## config.mk

```make
export PLATFORM = ihp-sg13g2
export DESIGN_NAME = dataflow_stream_flat
export DESIGN_NICKNAME = d
export VERILOG_FILES = /design/src/rtl/dataflow_stream_if.sv /design/src/rtl/dataflow_stream.sv /design/src/flat_wrapper.sv
export SDC_FILE = /design/constraint.sdc
export NUM_CORES = 1
export LEC_CHECK = 0
export BUFFER_PORTS_ARGS = -buffer_cell sg13g2_buf_2
export CORE_MARGIN = 30
export CORE_UTILIZATION = 30
export DETAILED_ROUTE_END_ITERATION = 6
export GPL_ROUTABILITY_DRIVEN = 0
export SETUP_SLACK_MARGIN = 0.4
export SLEW_MARGIN = 20
export SYNTH_ARGS = -nofsm -noshare
export SYNTH_HDL_FRONTEND = slang
export SYNTH_SLANG_ARGS = --single-unit
```

## constraint.sdc

```tcl
create_clock -name clk -period 2.2 [get_ports clk]
set_input_delay 0.22 -clock clk [delete_from_list [all_inputs] [get_ports clk]]
set_output_delay 0.22 -clock clk [all_outputs]
set_load 0.005 [all_outputs]
```

## src/rtl/dataflow_stream_if.sv

```systemverilog
// Handshake bundle for the loop-index generator: three config streams in,
// index and will-continue streams out.
interface dataflow_stream_if #(
    parameter int WIDTH = 32
);
    logic             start_valid;
    logic             start_ready;
    logic [WIDTH-1:0] start_data;
    logic             step_valid;
    logic             step_ready;
    logic [WIDTH-1:0] step_data;
    logic             bound_valid;
    logic             bound_ready;
    logic [WIDTH-1:0] bound_data;
    logic             idx_valid;
    logic             idx_ready;
    logic [WIDTH-1:0] idx_data;
    logic             wc_valid;
    logic             wc_ready;
    logic             wc_data;

    // Generator side
    modport slave (
        input  start_valid, start_data, step_valid, step_data, bound_valid, bound_data,
        output start_ready, step_ready, bound_ready,
        output idx_valid, idx_data, wc_valid, wc_data,
        input  idx_ready, wc_ready
    );

    // Producer / consumer side
    modport master (
        output start_valid, start_data, step_valid, step_data, bound_valid, bound_data,
        input  start_ready, step_ready, bound_ready,
        input  idx_valid, idx_data, wc_valid, wc_data,
        output idx_ready, wc_ready
    );
endinterface

```

## src/rtl/dataflow_stream.sv

```systemverilog
// Loop-index generator: joins {start,step,bound}, emits idx per iteration and a will-continue token on wc.
// Latency: first idx/wc valid 1 cycle after config accept; one iteration per cycle at full throughput.
// Backpressure: idx and wc fork eagerly; each holds valid until ready, iteration advances when both have fired.
module dataflow_stream #(
    parameter int WIDTH  = 32,
    parameter bit SIGNED = 1'b1
) (
    input  logic             clk,
    input  logic             rst_n,
    dataflow_stream_if.slave s
);
    typedef enum logic {S_IDLE, S_RUN} state_t;

    state_t           state, state_nxt;
    logic [WIDTH-1:0] cur, cur_nxt;
    logic [WIDTH-1:0] step_r, step_nxt;
    logic [WIDTH-1:0] bound_r, bound_nxt;
    logic             idx_done, idx_done_nxt;
    logic             wc_done, wc_done_nxt;
    logic             cond;
    logic             cfg_all;
    logic             idx_fire;
    logic             wc_fire;

    assign cond    = SIGNED ? ($signed(cur) < $signed(bound_r)) : (cur < bound_r);
    assign cfg_all = s.start_valid & s.step_valid & s.bound_valid;

    always_ff @(posedge clk or negedge rst_n) begin
        if (!rst_n) begin
            state    <= S_IDLE;
            cur      <= '0;
            step_r   <= '0;
            bound_r  <= '0;
            idx_done <= 1'b0;
            wc_done  <= 1'b0;
        end else begin
            state    <= state_nxt;
            cur      <= cur_nxt;
            step_r   <= step_nxt;
            bound_r  <= bound_nxt;
            idx_done <= idx_done_nxt;
            wc_done  <= wc_done_nxt;
        end
    end

    always_comb begin
        state_nxt     = state;
        cur_nxt       = cur;
        step_nxt      = step_r;
        bound_nxt     = bound_r;
        idx_done_nxt  = idx_done;
        wc_done_nxt   = wc_done;
        s.start_ready = 1'b0;
        s.step_ready  = 1'b0;
        s.bound_ready = 1'b0;
        s.idx_valid   = 1'b0;
        s.idx_data    = '0;
        s.wc_valid    = 1'b0;
        s.wc_data     = 1'b0;
        idx_fire      = 1'b0;
        wc_fire       = 1'b0;

        unique case (state)
            S_IDLE: begin
                // Each ready depends only on the other two valids, so nothing is taken until all three are present
                s.start_ready = s.step_valid & s.bound_valid;
                s.step_ready  = s.start_valid & s.bound_valid;
                s.bound_ready = s.start_valid & s.step_valid;
                if (cfg_all) begin
                    cur_nxt   = s.start_data;
                    step_nxt  = s.step_data;
                    bound_nxt = s.bound_data;
                    state_nxt = S_RUN;
                end
            end
            S_RUN: begin
                s.wc_valid  = !wc_done;
                s.wc_data   = cond;
                s.idx_valid = cond & !idx_done;
                s.idx_data  = cur;
                idx_fire    = s.idx_valid & s.idx_ready;
                wc_fire     = s.wc_valid & s.wc_ready;
                if (cond) begin
                    if ((idx_fire | idx_done) && (wc_fire | wc_done)) begin
                        cur_nxt      = cur + step_r;
                        idx_done_nxt = 1'b0;
                        wc_done_nxt  = 1'b0;
                    end else begin
                        idx_done_nxt = idx_done | idx_fire;
                        wc_done_nxt  = wc_done | wc_fire;
                    end
                end else if (wc_fire) begin
                    state_nxt    = S_IDLE;
                    idx_done_nxt = 1'b0;
                    wc_done_nxt  = 1'b0;
                end
            end
            default: state_nxt = S_IDLE;
        endcase
    end
endmodule

```

## src/flat_wrapper.sv

```systemverilog
// flat-port wrapper written by rule: the top's interface ports become plain ports
module dataflow_stream_flat 
#(
    parameter int WIDTH  = 32,
    parameter bit SIGNED = 1'b1
)
  (clk, rst_n, s_start_valid, s_start_data, s_step_valid, s_step_data, s_bound_valid, s_bound_data, s_start_ready, s_step_ready, s_bound_ready, s_idx_valid, s_idx_data, s_wc_valid, s_wc_data, s_idx_ready, s_wc_ready);
  dataflow_stream_if #(.WIDTH(WIDTH)) s_i ();
  input  logic clk;
  input  logic rst_n;
  input wire logic [$bits(s_i.start_valid)-1:0] s_start_valid;
  input wire logic [$bits(s_i.start_data)-1:0] s_start_data;
  input wire logic [$bits(s_i.step_valid)-1:0] s_step_valid;
  input wire logic [$bits(s_i.step_data)-1:0] s_step_data;
  input wire logic [$bits(s_i.bound_valid)-1:0] s_bound_valid;
  input wire logic [$bits(s_i.bound_data)-1:0] s_bound_data;
  output wire logic [$bits(s_i.start_ready)-1:0] s_start_ready;
  output wire logic [$bits(s_i.step_ready)-1:0] s_step_ready;
  output wire logic [$bits(s_i.bound_ready)-1:0] s_bound_ready;
  output wire logic [$bits(s_i.idx_valid)-1:0] s_idx_valid;
  output wire logic [$bits(s_i.idx_data)-1:0] s_idx_data;
  output wire logic [$bits(s_i.wc_valid)-1:0] s_wc_valid;
  output wire logic [$bits(s_i.wc_data)-1:0] s_wc_data;
  input wire logic [$bits(s_i.idx_ready)-1:0] s_idx_ready;
  input wire logic [$bits(s_i.wc_ready)-1:0] s_wc_ready;
  assign s_i.start_valid = s_start_valid;
  assign s_i.start_data = s_start_data;
  assign s_i.step_valid = s_step_valid;
  assign s_i.step_data = s_step_data;
  assign s_i.bound_valid = s_bound_valid;
  assign s_i.bound_data = s_bound_data;
  assign s_start_ready = s_i.start_ready;
  assign s_step_ready = s_i.step_ready;
  assign s_bound_ready = s_i.bound_ready;
  assign s_idx_valid = s_i.idx_valid;
  assign s_idx_data = s_i.idx_data;
  assign s_wc_valid = s_i.wc_valid;
  assign s_wc_data = s_i.wc_data;
  assign s_i.idx_ready = s_idx_ready;
  assign s_i.wc_ready = s_wc_ready;
  dataflow_stream #(.WIDTH(WIDTH), .SIGNED(SIGNED)) u_core (.clk(clk), .rst_n(rst_n), .s(s_i));
endmodule
```

### Yosys cells after proc, flatten, opt, wreduce, memory -nomap -nowiden

Index checks and enable logic that the tools add are counted.

| storage, ports and cells | value |
|---|---|
| register bits after elaboration | 99 |
| bits in latches | 0 |
| bits in writable memories | 0 |
| ROM bits | 0 |
| bits of input ports | 103 |
| output and inout bits | 38 |
| word-level logic and storage cells | 48 |
| memories | 0 |

| cells by class | value |
|---|---|
| add/subtract/negate cells | 1 |
| $mul | 0 |
| div/mod/pow operators | 0 |
| magnitude comparators | 1 |
| equality and inequality tests | 3 |
| shift operators | 0 |
| mux-type cells | 20 |
| bitwise operators | 10 |
| reductions and logical operators | 7 |

Operator list:

| operator | count |
|---|---|
| 32-bit 2-to-1 mux | 4 |
| 32-bit one-hot mux with 2 select lines | 1 |
| 32-bit adder | 1 |
| 32-bit < comparator | 1 |
| 1-bit 2-to-1 mux | 14 |
| 1-bit AND | 7 |
| 2-bit != test, second input constant | 2 |
| 2-bit AND reduction | 2 |
| 3-bit AND reduction | 1 |
| 1-bit logical NOT | 2 |
| 2-bit by 1-bit != test with 1-bit output, second input constant | 1 |
| 1-bit bitwise OR | 2 |
| 1-bit one-hot mux with 2 select lines | 1 |
| 2-bit nonzero test | 1 |
| 1-bit logical AND | 1 |
| 1-bit NOT | 1 |

### Depth between registers and ports, before layout

Gate-level depths: netlist (run 1).

| depth | value |
|---|---|
| word-level depth | 8 |
| mapped depth | 16 |
| mapped depth without buffers | 13 |

### Worst setup path before layout (run 1)

Ideal clock, no wire load.

| path | value |
|---|---|
| kind | reg-to-reg |
| start | reg u_core.cur[5] |
| end | reg u_core.cur[31] |
| library setup time | 0.126 ns |
| arrival time | 1.991 ns |
| data required time | 2.074 ns |
| slack | 0.083 ns |
| stages on the path, launching flop included | 17 |
| path buffers | 3 |
| clock period less this slack | 2.117 ns |
| cell sequence | dfrbpq_1 buf_16 or2_1 and3_1 or3_1 buf_4 o21ai_1 a21oi_2 o21ai_1 a221oi_1 buf_4 nor4_1 nor4_2 o21ai_1 a21o_1 a221oi_1 nor3_2 |

| between the ends | value |
|---|---|
| cells in the longest elaborated chain, start to end | 7 |
| elaborated cells on any way between the ends | 12 |
| those cells by class | 1 x add/sub; 1 x order compare; 2 x eq/ne; 3 x mux; 3 x bitwise; 2 x reduce/logical |

Ends and longest elaborated chain:

| element | RTL line | text |
|---|---|---|
| start, declared | dataflow_stream.sv:15 | `logic [WIDTH-1:0] cur, cur_nxt;` |
| start signal, assigned | dataflow_stream.sv:38 | `cur <= cur_nxt;` |
| 32-bit < comparator | dataflow_stream.sv:25 | `assign cond = SIGNED ? ($signed(cur) < $signed(bound_r)) : (cur < bound_r);` |
| 1-bit AND | dataflow_stream.sv:79 | `s.idx_valid = cond & !idx_done;` |
| 1-bit AND | dataflow_stream.sv:81 | `idx_fire = s.idx_valid & s.idx_ready;` |
| 1-bit bitwise OR | dataflow_stream.sv:84 | `if ((idx_fire \| idx_done) && (wc_fire \| wc_done)) begin` |
| 1-bit logical AND | dataflow_stream.sv:84 |  |
| 2-bit != test (no line) | - |  |
| 3-bit AND reduction (no line) | - |  |

Parallel ways exist; a longest one is shown, timed or not. The select of a mux whose other input is x is not followed.
A chain may end at the register's enable or synchronous reset.

### Final worst setup path (run 1)

| path | value |
|---|---|
| start | reg u_core.cur[5] |
| end | reg u_core.cur[29] |

The elaborated chain is that of the path after synthesis.

==> key figures, run 1 <==
Clock network
  – CTS sink cnt: 99
  – CTS Root Cell: buf_8
  – TritonCTS clock tree: done
  – H-tree Lvls: 4
  – Clock Path Buffers: 2
  – Worst-path clk slew: 30 ps
  – TritonCTS buffer count: 17
  – Insertion delay to the later sink of the worst-skew pair: 300 ps
  – Number of hold buffers added after CTS: 0

Layout
  – Layout cell share with drive strength beyond 1: 23.62%
  – Multi-input logic area: 6837 µm²
  – # fillers: 2587
  – Fin util: 38.83%
  – Antenna diodes: 0
  – Post-layout nets: 1218
  – Non-filler cells, final: 1126
  – Reg area: 4879 µm²
  – Layout area overhead: 26.96%

Critical path
  – R2R depth: 18
  – Reg2reg end: u_core.cur[29]$_DFFE_PN0P_
  – Reg-to-reg startpoint: u_core.cur[5]$_DFFE_PN0P_
  – Crit path top cell by count: o21ai_1
  – Flop-to-flop setup slack: -60 ps
  – Buf/Inv on CP: 5
  – Largest stage delay, worst path: 200 ps
  – Largest fanout on the critical path: 4
  – CP endpoint kind: register
  – Crit-path leading delay family: compound AO/OA/AOI/OAI gates
  – WP data arrival: 2430 ps
  – Startpoint types: register
  – CP required: 2380 ps
  – Critical Path, Cell by Cell: or2_1 -> and3_1 -> or3_1 -> o21ai_1 -> a21oi_2 -> buf_1 -> o21ai_1 -> a221oi_1 -> buf_2 -> buf_1 -> o21ai_1 -> nand3_1 -> o21ai_1 -> buf_2 -> buf_1 -> nand3b_1 -> o21ai_1 -> a22oi_1
  – WS Path Type: register to register
  – CP max-delay cell: dfrbpq_2

Synthesis
  – Post-Syn Area: 12470 µm²
  – #FFs+latches synth: 99
  – Seq/Total Area, Yosys: 38.90%
  – Synthesis warning total: 1
  – Net count after synthesis: 956
  – Top_reg_cell synth: dfrbpq_1
  – Yosys cell types: 32
  – Mapped Avg Cell Area: 14.62 µm²
  – Synthesized instance count: 853

Timing
  – Fin crit share: 102.6%
  – Worst Tran Pin Value: 348.9 ps
  – Fin. Hold Viols: 0
  – WHS: 79.18 ps
  – Max-fanout violation count: 1
  – Setup TNS Final: -184.4 ps
  – Crit path setup slack, layout: -56.93 ps
  – RSZ-0062 raised after global routing: true
  – Fmax: 443.1 MHz
  – Pins Over Slew Limit: 0
  – Skew final: 2.818 ps
  – Min Tclk post-route: 2257 ps
  – Final setup fails: 6
  – Rel. slew slack: 86.09%

Place
  – Placed cell count: 1039
  – Half-perimeter wire length after placement: 27.10 mm
  – Number of port buffers: 140

Min path
  – Hold path endpoint: u_core.step_r[11]$_DFFE_PN0P_
  – Worst hold path class: input port to register
  – Worst hold path depth: 3
  – Hold Startpoint: s_step_data[11]

Route
  – Wire per inst: 29.85 µm
  – Initial DRT Pass Iterations: 6
  – 1st-iter DRT viols: 390
  – Vias after detailed routing: 6769
  – Vias per std cell: 6.012
  – Antenna-violating nets left: 0
  – Final WL: 33.61 mm
  – Number of remaining DRC errors: 0

Floorplan
  – Initial core utilization: 30.58%
  – I/O Pins: 141
  – Die H: 263.9 µm
  – Core outline area: 40770 µm²
  – N_taps: 0
  – Die width: 263.9 µm
  – Die area: 69620 µm²
  – Row count: 53

Global routing
  – Aggregate global routing overflow: 0
  – Pin count of the biggest net entering global routing: 17
  – Tot GR Track Use: 6.207%
  – Number of global-route vias before repair: 6773
  – Antenna violations before repair: 0
  – First-pass GRT wire length: 48.30 mm

Status
  – Outcome: complete, but fails checks
  – Violated checks: fanout limit, setup timing

Run
  – Max-cap viol count: 0
## sequential cells by signal, indices dropped and copies added (netlist names)
register and flops:
u_core.bound_r 32, u_core.cur 32, u_core.idx_done 1, u_core.state 1
u_core.step_r 32, u_core.wc_done 1
## worst max path at each step
stage                                     startpoint                    endpoint  cells after the start
after CTS                 u_core.cur[10]$_DFFE_PN0P_  u_core.cur[30]$_DFFE_PN0P_                     15
after global routing       u_core.cur[5]$_DFFE_PN0P_  u_core.cur[29]$_DFFE_PN0P_                     17
after detailed placement   u_core.cur[8]$_DFFE_PN0P_  u_core.cur[30]$_DFFE_PN0P_                     14
final                      u_core.cur[5]$_DFFE_PN0P_  u_core.cur[29]$_DFFE_PN0P_                     18
after global placement     u_core.cur[8]$_DFFE_PN0P_  u_core.cur[30]$_DFFE_PN0P_                     14
after floorplan            u_core.cur[5]$_DFFE_PN0P_  u_core.cur[31]$_DFFE_PN0P_                     16
## cells by family (layout without fill, tap and decap cells)
logic type	after synthesis	after routing	synth area share, %
XOR/XNOR	37	37	4.308
multiplexers	54	54	7.859
buffers and inverters	119	392	8.339
flip-flops	99	99	38.90
AO/OA/AOI/OAI	203	203	16.12
AND/OR/NAND/NOR	341	341	24.48
## worst register-to-register path: stages (launching register included)
cell and delay, ps:
dfrbpq_2 200, or2_1 120, and3_1 90, or3_1 160, o21ai_1 150, a21oi_2 120, buf_1 90, o21ai_1 120
a221oi_1 70, buf_2 120, buf_1 80, o21ai_1 110, nand3_1 170, o21ai_1 150, buf_2 110, buf_1 70
nand3b_1 80, o21ai_1 60, a22oi_1 80
## synthesized netlist by cell type (15+ instances only)
| cell type | n | area share [%] |
|---|---|---|
| buf_1 | 44 | 2.6 |
| inv_1 | 41 | 1.8 |
| xnor2_1 | 24 | 2.8 |
| buf_2 | 15 | 1.1 |
| dfrbpq_1 | 99 | 39 |
| nand2b_1 | 37 | 2.7 |
| nand2_1 | 58 | 3.4 |
| nor2b_1 | 25 | 1.8 |
| nor2_1 | 74 | 4.3 |
| o21ai_1 | 92 | 6.7 |
| a22oi_1 | 26 | 2.3 |
| or2_1 | 21 | 1.5 |
| and2_1 | 29 | 2.1 |
| nor3_1 | 19 | 1.4 |
| nand3_1 | 19 | 1.4 |
| mux2_1 | 54 | 7.9 |
| nand4_1 | 16 | 1.4 |
| a21oi_1 | 58 | 4.2 |
## timing repair
action / CTS / global route
setup buffers: 34 / 23
resized for setup: 50 / 44
endpoints found under the setup margin: 39 / 47
pin swaps: 53 / 42
## layout make-up
type                       instances  area share (%)
clock inverter                    13          0.4470
multi-input combinational        635           43.19
clock buffer                      17           4.734
sequential                        99           30.82
timing repair buffer             321           19.40
inverter                          41           1.410
## routing by layer
| layer | global-route usage, % | wire (µm) | up-vias | share of wire (%) |
|---|---|---|---|---|
| Metal5 | 0 | 0 | - | 0 |
| Metal4 | 0.02487 | 953 | 0 | 2.8 |
| Metal1 | - | - | 3531 | - |
| Metal2 | 15.06 | 17640 | 3051 | 52 |
| Metal3 | 10.23 | 15020 | 187 | 45 |
## per-stage QoR
step	setup slack (ps)	instance area, µm²
floorplan	159.0	12520
global placement	9.780	13950
detailed placement	-49.92	13950
CTS	-87.69	15380
global route	-248.4	15830
finish	-56.93	15830
## cells in the final DEF (no fill, tap or decap)
cell type  instances
a21o_1            13
a21o_2             1
a21oi_1           38
a21oi_2           23
a221oi_1          10
a22oi_1           26
and2_1            29
and3_1             9
buf_1            135
buf_16            21
buf_2            165
buf_4              1
buf_8             16
dfrbpq_1          83
dfrbpq_2          16
inv_1             54
mux2_1            54
nand2_1           58
nand2b_1          36
nand2b_2           1
nand3_1           19
nand3b_1          10
nand4_1           16
nor2_1            70
nor2_2             4
nor2b_1           24
nor2b_2            1
nor3_1            14
nor3_2             6
nor4_1             4
nor4_2            11
o21ai_1           92
or2_1             21
or3_1              6
or4_1              2
xnor2_1           24
xor2_1            13
Power of run 1 is left out: the tool's default activity adds up to more than one toggle a clock period on the data nets, which glitch-free logic cannot reach.
==> run 2: changes to the inputs <==
--- a/config.mk
+++ b/config.mk
@@ -10,6 +10,7 @@
 export CORE_UTILIZATION = 30
 export DETAILED_ROUTE_END_ITERATION = 6
 export GPL_ROUTABILITY_DRIVEN = 0
+export PLACE_DENSITY_LB_ADDON = 0.3
 export SETUP_SLACK_MARGIN = 0.4
 export SLEW_MARGIN = 20
 export SYNTH_ARGS = -nofsm -noshare
==> key figures, run 2 (synthesis gave the netlist of run 1 again) <==
Route
  – Initial DRT Pass Iterations: 4 (was 6)
  – Vias per std cell: 5.940 (was 6.012)
  – Vias after detailed routing: 6641 (was 6769)
  – Wire per inst: 29.43 µm (was 29.85 µm)
  – Antenna-violating nets left: 0 (unchanged)
  – Number of remaining DRC errors: 0 (unchanged)
  – 1st-iter DRT viols: 270 (was 390)
  – Final WL: 32.90 mm (was 33.61 mm)

Power
  – Design internal power: 7.818 mW
  – Clock network power share: 14.0%
  – Share of power burned in registers: 34.9%
  – Logic pwr share: 51.1%
  – Switching pwr: 4.320 mW
  – Cell Pwr Density: 771.4 nW/µm²
  – Worst vdd ir: 8.169 mV
  – Sw Ratio: 35.58%
  – Leak: 1651 nW

Clock network
  – CTS sink cnt: 99 (unchanged)
  – Number of hold buffers added after CTS: 0 (unchanged)
  – TritonCTS clock tree: done (unchanged)
  – TritonCTS buffer count: 17 (unchanged)
  – H-tree Lvls: 4 (unchanged)
  – Clock Path Buffers: 2 (unchanged)
  – CTS Root Cell: buf_8 (unchanged)
  – Insertion delay to the later sink of the worst-skew pair: 300 ps (about the same)
  – Worst-path clk slew: 30 ps (about the same)

Critical path
  – CP required: 2380 ps (about the same)
  – Largest fanout on the critical path: 5 (was 4)
  – WP data arrival: 2380 ps (was 2430 ps)
  – Flop-to-flop setup slack: -5 ps (was -60 ps)
  – Reg-to-reg startpoint: u_core.cur[2]$_DFFE_PN0P_ (was u_core.cur[5]$_DFFE_PN0P_)
  – WS Path Type: register to register (unchanged)
  – Reg2reg end: u_core.cur[14]$_DFFE_PN0P_ (was u_core.cur[29]$_DFFE_PN0P_)
  – Startpoint types: register (unchanged)
  – R2R depth: 13 (was 18)
  – CP endpoint kind: register (unchanged)

Layout
  – Commonest non-fill, non-tap cell in the layout: buf_2 (unchanged)
  – Layout area overhead: 26.21% (was 26.96%)
  – Layout cell share with drive strength beyond 1: 23.35% (was 23.62%)
  – Antenna diodes: 0 (unchanged)
  – Most frequent cells in the layout: buf_2 (155), buf_1 (139), o21ai_1 (92) (was buf_2 (165), buf_1 (135), o21ai_1 (92))
  – Biggest regs: u_core.bound_r (32), u_core.cur (32), u_core.step_r (32) (unchanged)
  – Fin util: 38.59% (was 38.83%)
  – Post-layout nets: 1210 (was 1218)

Timing
  – Fmax: 453.5 MHz (was 443.1 MHz)
  – Final setup fails: 1 (was 6)
  – Skew final: 2.953 ps (was 2.818 ps)
  – WHS: 72.95 ps (was 79.18 ps)
  – Rel. slew slack: 86.47% (was 86.09%)
  – Fin crit share: 100.2% (was 102.6%)
  – Crit path setup slack, layout: -4.917 ps (was -56.93 ps)
  – Worst Tran Pin Value: 339.2 ps (was 348.9 ps)
  – RSZ-0062 raised after global routing: true (unchanged)
  – Pins Over Slew Limit: 0 (unchanged)
  – Fin. Hold Viols: 0 (unchanged)
  – Min Tclk post-route: 2205 ps (was 2257 ps)
  – Max-fanout violation count: 1 (unchanged)

Floorplan
  – Initial core utilization: 30.58% (unchanged)
  – Row count: 53 (unchanged)
  – N_taps: 0 (unchanged)
  – Die area: 69620 µm² (unchanged)
  – Die width: 263.9 µm (unchanged)
  – Die H: 263.9 µm (unchanged)
  – I/O Pins: 141 (unchanged)
  – Core outline area: 40770 µm² (unchanged)

Run
  – Max-cap viol count: 0 (unchanged)

Global routing
  – Antenna violations before repair: 0 (unchanged)
  – First-pass GRT wire length: 48.43 mm (was 48.30 mm)
  – Aggregate global routing overflow: 0 (unchanged)
  – Tot GR Track Use: 6.196% (was 6.207%)
  – Pin count of the biggest net entering global routing: 17 (unchanged)
  – Number of global-route vias before repair: 6819 (was 6773)

Place
  – Number of port buffers: 140 (unchanged)
  – Half-perimeter wire length after placement: 27.02 mm (was 27.10 mm)

Min path
  – Worst hold path class: input port to register (unchanged)
  – Hold Startpoint: s_bound_data[5] (was s_step_data[11])
  – Hold path endpoint: u_core.bound_r[5]$_DFFE_PN0P_ (was u_core.step_r[11]$_DFFE_PN0P_)
  – Worst hold path depth: 3 (unchanged)

Status
  – Violated checks: fanout limit, setup timing (unchanged)
  – Outcome: complete, but fails checks (unchanged)
## run 2: metal layers
metal / wire [µm] / GRT usage, %
Metal4: 534 / 0
Metal3: 14750 / 10.24
Metal5: 0 / 0
Metal2: 17620 / 15.01
## run 2: what timing repair did
action,4_1_cts,5_1_grt
setup buffers,28,16
pin swaps,47,32
gates resized for setup,68,28
endpoints found under the setup margin,40,46
## run 2: power by group through the flow
stage / Sequential (mW) / Clock, mW / Combinational [mW]
3_3_place_gp: 4.21 / 0 / 5.31
6_report: 4.23 / 1.70 / 6.21
2_1_floorplan: 3.94 / 0 / 4.17
5_1_grt: 4.33 / 1.80 / 6.84
4_1_cts: 4.23 / 1.73 / 5.97
3_5_place_dp: 4.23 / 0 / 5.34
## run 2: worst max path at each step
| stage | cells after the start | to | from | slack [ps] |
|---|---|---|---|---|
| 2_1_floorplan | 16 | u_core.cur[31]$_DFFE_PN0P_ | u_core.cur[5]$_DFFE_PN0P_ | 160 |
| 3_3_place_gp | 13 | u_core.cur[31]$_DFFE_PN0P_ | u_core.cur[8]$_DFFE_PN0P_ | 20 |
| 3_5_place_dp | 13 | u_core.cur[31]$_DFFE_PN0P_ | u_core.step_r[8]$_DFFE_PN0P_ | -50 |
| 4_1_cts | 14 | s_idx_valid | u_core.bound_r[29]$_DFFE_PN0P_ | -80 |
| 5_1_grt | 17 | u_core.cur[30]$_DFFE_PN0P_ | u_core.cur[5]$_DFFE_PN0P_ | -200 |
| 6_report | 13 | u_core.cur[14]$_DFFE_PN0P_ | u_core.cur[2]$_DFFE_PN0P_ | -5 |
## run 2: area by class of cell
type                       instances  area [µm²]
clock buffer                      17       749.3
clock inverter                    13       70.76
fill                            2648       25040
inverter                          41       225.0
multi-input combinational        635        6829
sequential                        99        4890
timing repair buffer             313        2972
## run 2: through the flow
step / cells / area (µm²) / worst slack [ps] / TNS, ps / power [mW]
2_1_floorplan: 853 / 12520 / 159.0 / 0 / 8.105
3_3_place_gp: 1044 / 14020 / 16.20 / 0 / 9.517
3_5_place_dp: 1044 / 14020 / -54.11 / -94.53 / 9.569
4_1_cts: 1102 / 15480 / -84.43 / -174.4 / 11.93
5_1_grt: 1118 / 15740 / -200.8 / -2786 / 12.97
6_report: 1118 / 15740 / -4.917 / -4.917 / 12.14
## run 2: worst max-delay path, stage by stage, from the launching register on
cell	delay, ps
dfrbpq_1	210
or2_1	100
nand4_1	130
a21o_1	160
a22oi_1	200
nor4_1	110
or4_1	260
o21ai_1	130
a21oi_1	100
a21o_1	140
a21oi_2	120
xor2_1	150
mux2_1	180
nand3b_1	90
Note: power is estimated with default switching activity, not from simulation.
==> run 3: changes to the inputs <==
--- a/config.mk
+++ b/config.mk
@@ -11,6 +11,7 @@
 export DETAILED_ROUTE_END_ITERATION = 6
 export GPL_ROUTABILITY_DRIVEN = 0
 export PLACE_DENSITY_LB_ADDON = 0.3
+export REMOVE_ABC_BUFFERS = 1
 export SETUP_SLACK_MARGIN = 0.4
 export SLEW_MARGIN = 20
 export SYNTH_ARGS = -nofsm -noshare
==> constraint.sdc (replaced) <==
create_clock -name clk -period 2.7 [get_ports clk]
set_input_delay 0.27 -clock clk [delete_from_list [all_inputs] [get_ports clk]]
set_output_delay 0.27 -clock clk [all_outputs]
set_load 0.005 [all_outputs]
==> key figures, run 3 (synthesis gave the netlist of run 1 again) <==
Floorplan
  – I/O Pins: 141 (unchanged)
  – N_taps: 0 (unchanged)
  – Die area: 69620 µm² (unchanged)
  – Initial core utilization: 30.58% (unchanged)
  – Die H: 263.9 µm (unchanged)
  – Die width: 263.9 µm (unchanged)
  – Row count: 53 (unchanged)
  – Core outline area: 40770 µm² (unchanged)

Power
  – Worst vdd ir: 6.594 mV (was 8.169 mV)
  – Cell Pwr Density: 630.5 nW/µm² (was 771.4 nW/µm²)
  – Leak: 1685 nW (was 1651 nW)
  – Total power: 9.485 mW (was 12.14 mW)

Route
  – Final WL: 32.72 mm (was 32.90 mm)
  – Number of remaining DRC errors: 0 (unchanged)
  – 1st-iter DRT viols: 238 (was 270)
  – Initial DRT Pass Iterations: 5 (was 4)
  – Wire per inst: 30.04 µm (was 29.43 µm)
  – Antenna-violating nets left: 0 (unchanged)
  – Vias per std cell: 6.046 (was 5.940)
  – Vias after detailed routing: 6584 (was 6641)

Global routing
  – First-pass GRT wire length: 47.52 mm (was 48.43 mm)
  – Aggregate global routing overflow: 0 (unchanged)
  – Routing usage on Metal2: 14.05% (was 15.01%)
  – Antenna violations before repair: 0 (unchanged)
  – Pin count of the biggest net entering global routing: 17 (unchanged)
  – Metal3 usage: 10.63% (was 10.24%)
  – Gr busiest metal: Metal2 (unchanged)
  – Tot GR Track Use: 6.091% (was 6.196%)
  – Metal4 Use GR: 0% (unchanged)
  – Number of global-route vias before repair: 6751 (was 6819)

Place
  – Number of port buffers: 140 (unchanged)
  – DP Area: 13460 µm² (was 14020 µm²)
  – Half-perimeter wire length after placement: 26.31 mm (was 27.02 mm)

Timing
  – Fin. Hold Viols: 0 (unchanged)
  – Fmax: 428.5 MHz (was 453.5 MHz)
  – Skew final: 22.17 ps (was 2.953 ps)
  – Final setup fails: 0 (was 1)
  – Pins Over Slew Limit: 0 (unchanged)
  – Min Tclk post-route: 2334 ps (was 2205 ps)
  – Rel. slew slack: 87.73% (was 86.47%)
  – Worst Tran Pin Value: 307.7 ps (was 339.2 ps)
  – WHS: 120.2 ps (was 72.95 ps)
  – Max-fanout violation count: 1 (unchanged)
  – Fin crit share: 86.43% (was 100.2%)
  – RSZ-0062 raised after global routing: true (unchanged)

Clock network
  – CTS sink cnt: 99 (unchanged)
  – CTS Root Cell: buf_8 (unchanged)
  – TritonCTS clock tree: done (unchanged)
  – TritonCTS buffer count: 17 (unchanged)
  – Number of hold buffers added after CTS: 0 (unchanged)
  – Clock Path Buffers: 2 (unchanged)
  – Worst-path clk slew: 30 ps (about the same)
  – Insertion delay to the later sink of the worst-skew pair: 320 ps (was 300 ps)
  – H-tree Lvls: 4 (unchanged)

Critical path
  – Largest fanout on the critical path: 5 (unchanged)
  – Largest stage delay, worst path: 210 ps (was 260 ps)
  – Crit-path leading delay family: compound AO/OA/AOI/OAI gates (unchanged)
  – Critical Path, Cell by Cell: or2_1 -> nand4_1 -> buf_1 -> a21oi_2 -> o21ai_1 -> a21oi_2 -> o21ai_1 -> a221oi_1 -> buf_2 -> buf_1 -> nor4_1 -> nor4_2 -> buf_1 -> nor3_2 -> a21o_1 -> a221oi_1 -> nor3_2 (was or2_1 -> nand4_1 -> a21o_1 -> a22oi_1 -> nor4_1 -> or4_1 -> o21ai_1 -> a21oi_1 -> a21o_1 -> a21oi_2 -> xor2_1 -> mux2_1 -> nand3b_1)
  – WS Path Type: register to register (unchanged)
  – Startpoint types: register (unchanged)
  – WP data arrival: 2520 ps (was 2380 ps)
  – Buf/Inv on CP: 4 (was 0)
  – Crit path top cell by count: buf_1 (was a21o_1)
  – CP endpoint kind: register (unchanged)
  – CP required: 2890 ps (was 2380 ps)
  – CP max-delay cell: dfrbpq_2 (was or4_1)

Layout
  – Layout area overhead: 20.65% (was 26.21%)
  – Antenna diodes: 0 (unchanged)
  – Commonest non-fill, non-tap cell in the layout: buf_2 (unchanged)
  – Layout cell share with drive strength beyond 1: 20.84% (was 23.35%)
  – Post-layout nets: 1181 (was 1210)
  – Design area: 15040 µm² (was 15740 µm²)
  – Biggest regs: u_core.bound_r (32), u_core.cur (32), u_core.step_r (32) (unchanged)
  – Most frequent cells in the layout: buf_2 (148), buf_1 (131), o21ai_1 (92) (was buf_2 (155), buf_1 (139), o21ai_1 (92))

Run
  – Max-cap viol count: 0 (unchanged)

Status
  – Outcome: complete, but fails checks (unchanged)
  – Violated checks: fanout limit (was fanout limit, setup timing)

Min path
  – Worst hold path class: input port to register (unchanged)
-- run 3: layout make-up --
| type | instances | area [µm²] |
|---|---|---|
| Clock buffer | 17 | 749.3 |
| Inverter | 41 | 225.0 |
| Clock inverter | 13 | 70.76 |
| Timing Repair Buffer | 284 | 2393 |
| Multi-Input combinational cell | 635 | 6699 |
| Fill cell | 2669 | 25730 |
| Sequential cell | 99 | 4906 |
-- run 3: tightest hold or removal path: cells and delay by family --
family / cells / cell delay, ps
and+or+nand+nor: 1 / 30
buffers and inverters: 1 / 60
AOI/OAI and AO/OA: 1 / 40
-- run 3: what timing repair did --
action	CTS	global route
endpoints found under the setup margin	14	32
setup buffers	46	27
gates resized for setup	24	35
hold endpoints to repair	0	0
pin swaps	21	37
-- run 3: path summary, 6_finish.rpt --
kind,start,endpoint,slack [ps],cells after the start
min in group asynchronous,rst_n,u_core.step_r[1]$_DFFE_PN0P_,400,2
worst min register to register,u_core.wc_done$_DFFE_PN0P_,u_core.wc_done$_DFFE_PN0P_,310,2
max in group asynchronous,rst_n,u_core.bound_r[12]$_DFFE_PN0P_,1790,4
worst max register to register,u_core.step_r[3]$_DFFE_PN0P_,u_core.cur[31]$_DFFE_PN0P_,370,17
worst min-delay path,s_step_data[28],u_core.step_r[28]$_DFFE_PN0P_,120,3
worst max-delay path,u_core.step_r[3]$_DFFE_PN0P_,u_core.cur[31]$_DFFE_PN0P_,370,17
-- run 3: where the power goes --
part | switching, mW | internal, mW
combinational | 2.38 | 2.12
sequential | 0.565 | 3.02
clock | 0.487 | 0.903
-- run 3: metrics by stage --
stage / utilization (%) / TNS, ps / cells / setup WS, ps
finish: 36.89 / 0 / 1089 / 366.4
CTS: 36.08 / 0 / 1062 / 397.5
floorplan: - / -8672 / 775 / -467.4
detailed placement: 33.01 / 0 / 986 / 169.4
global placement: 33.01 / 0 / 986 / 319.6
global route: 36.89 / 0 / 1089 / 228.7
-- run 3: per-layer routing --
| metal | part of all wire [%] | routed length (µm) |
|---|---|---|
| Metal2 | 50 | 16500 |
| Metal5 | 0.061 | 20 |
| Metal4 | 1.9 | 634 |
| Metal3 | 48 | 15560 |
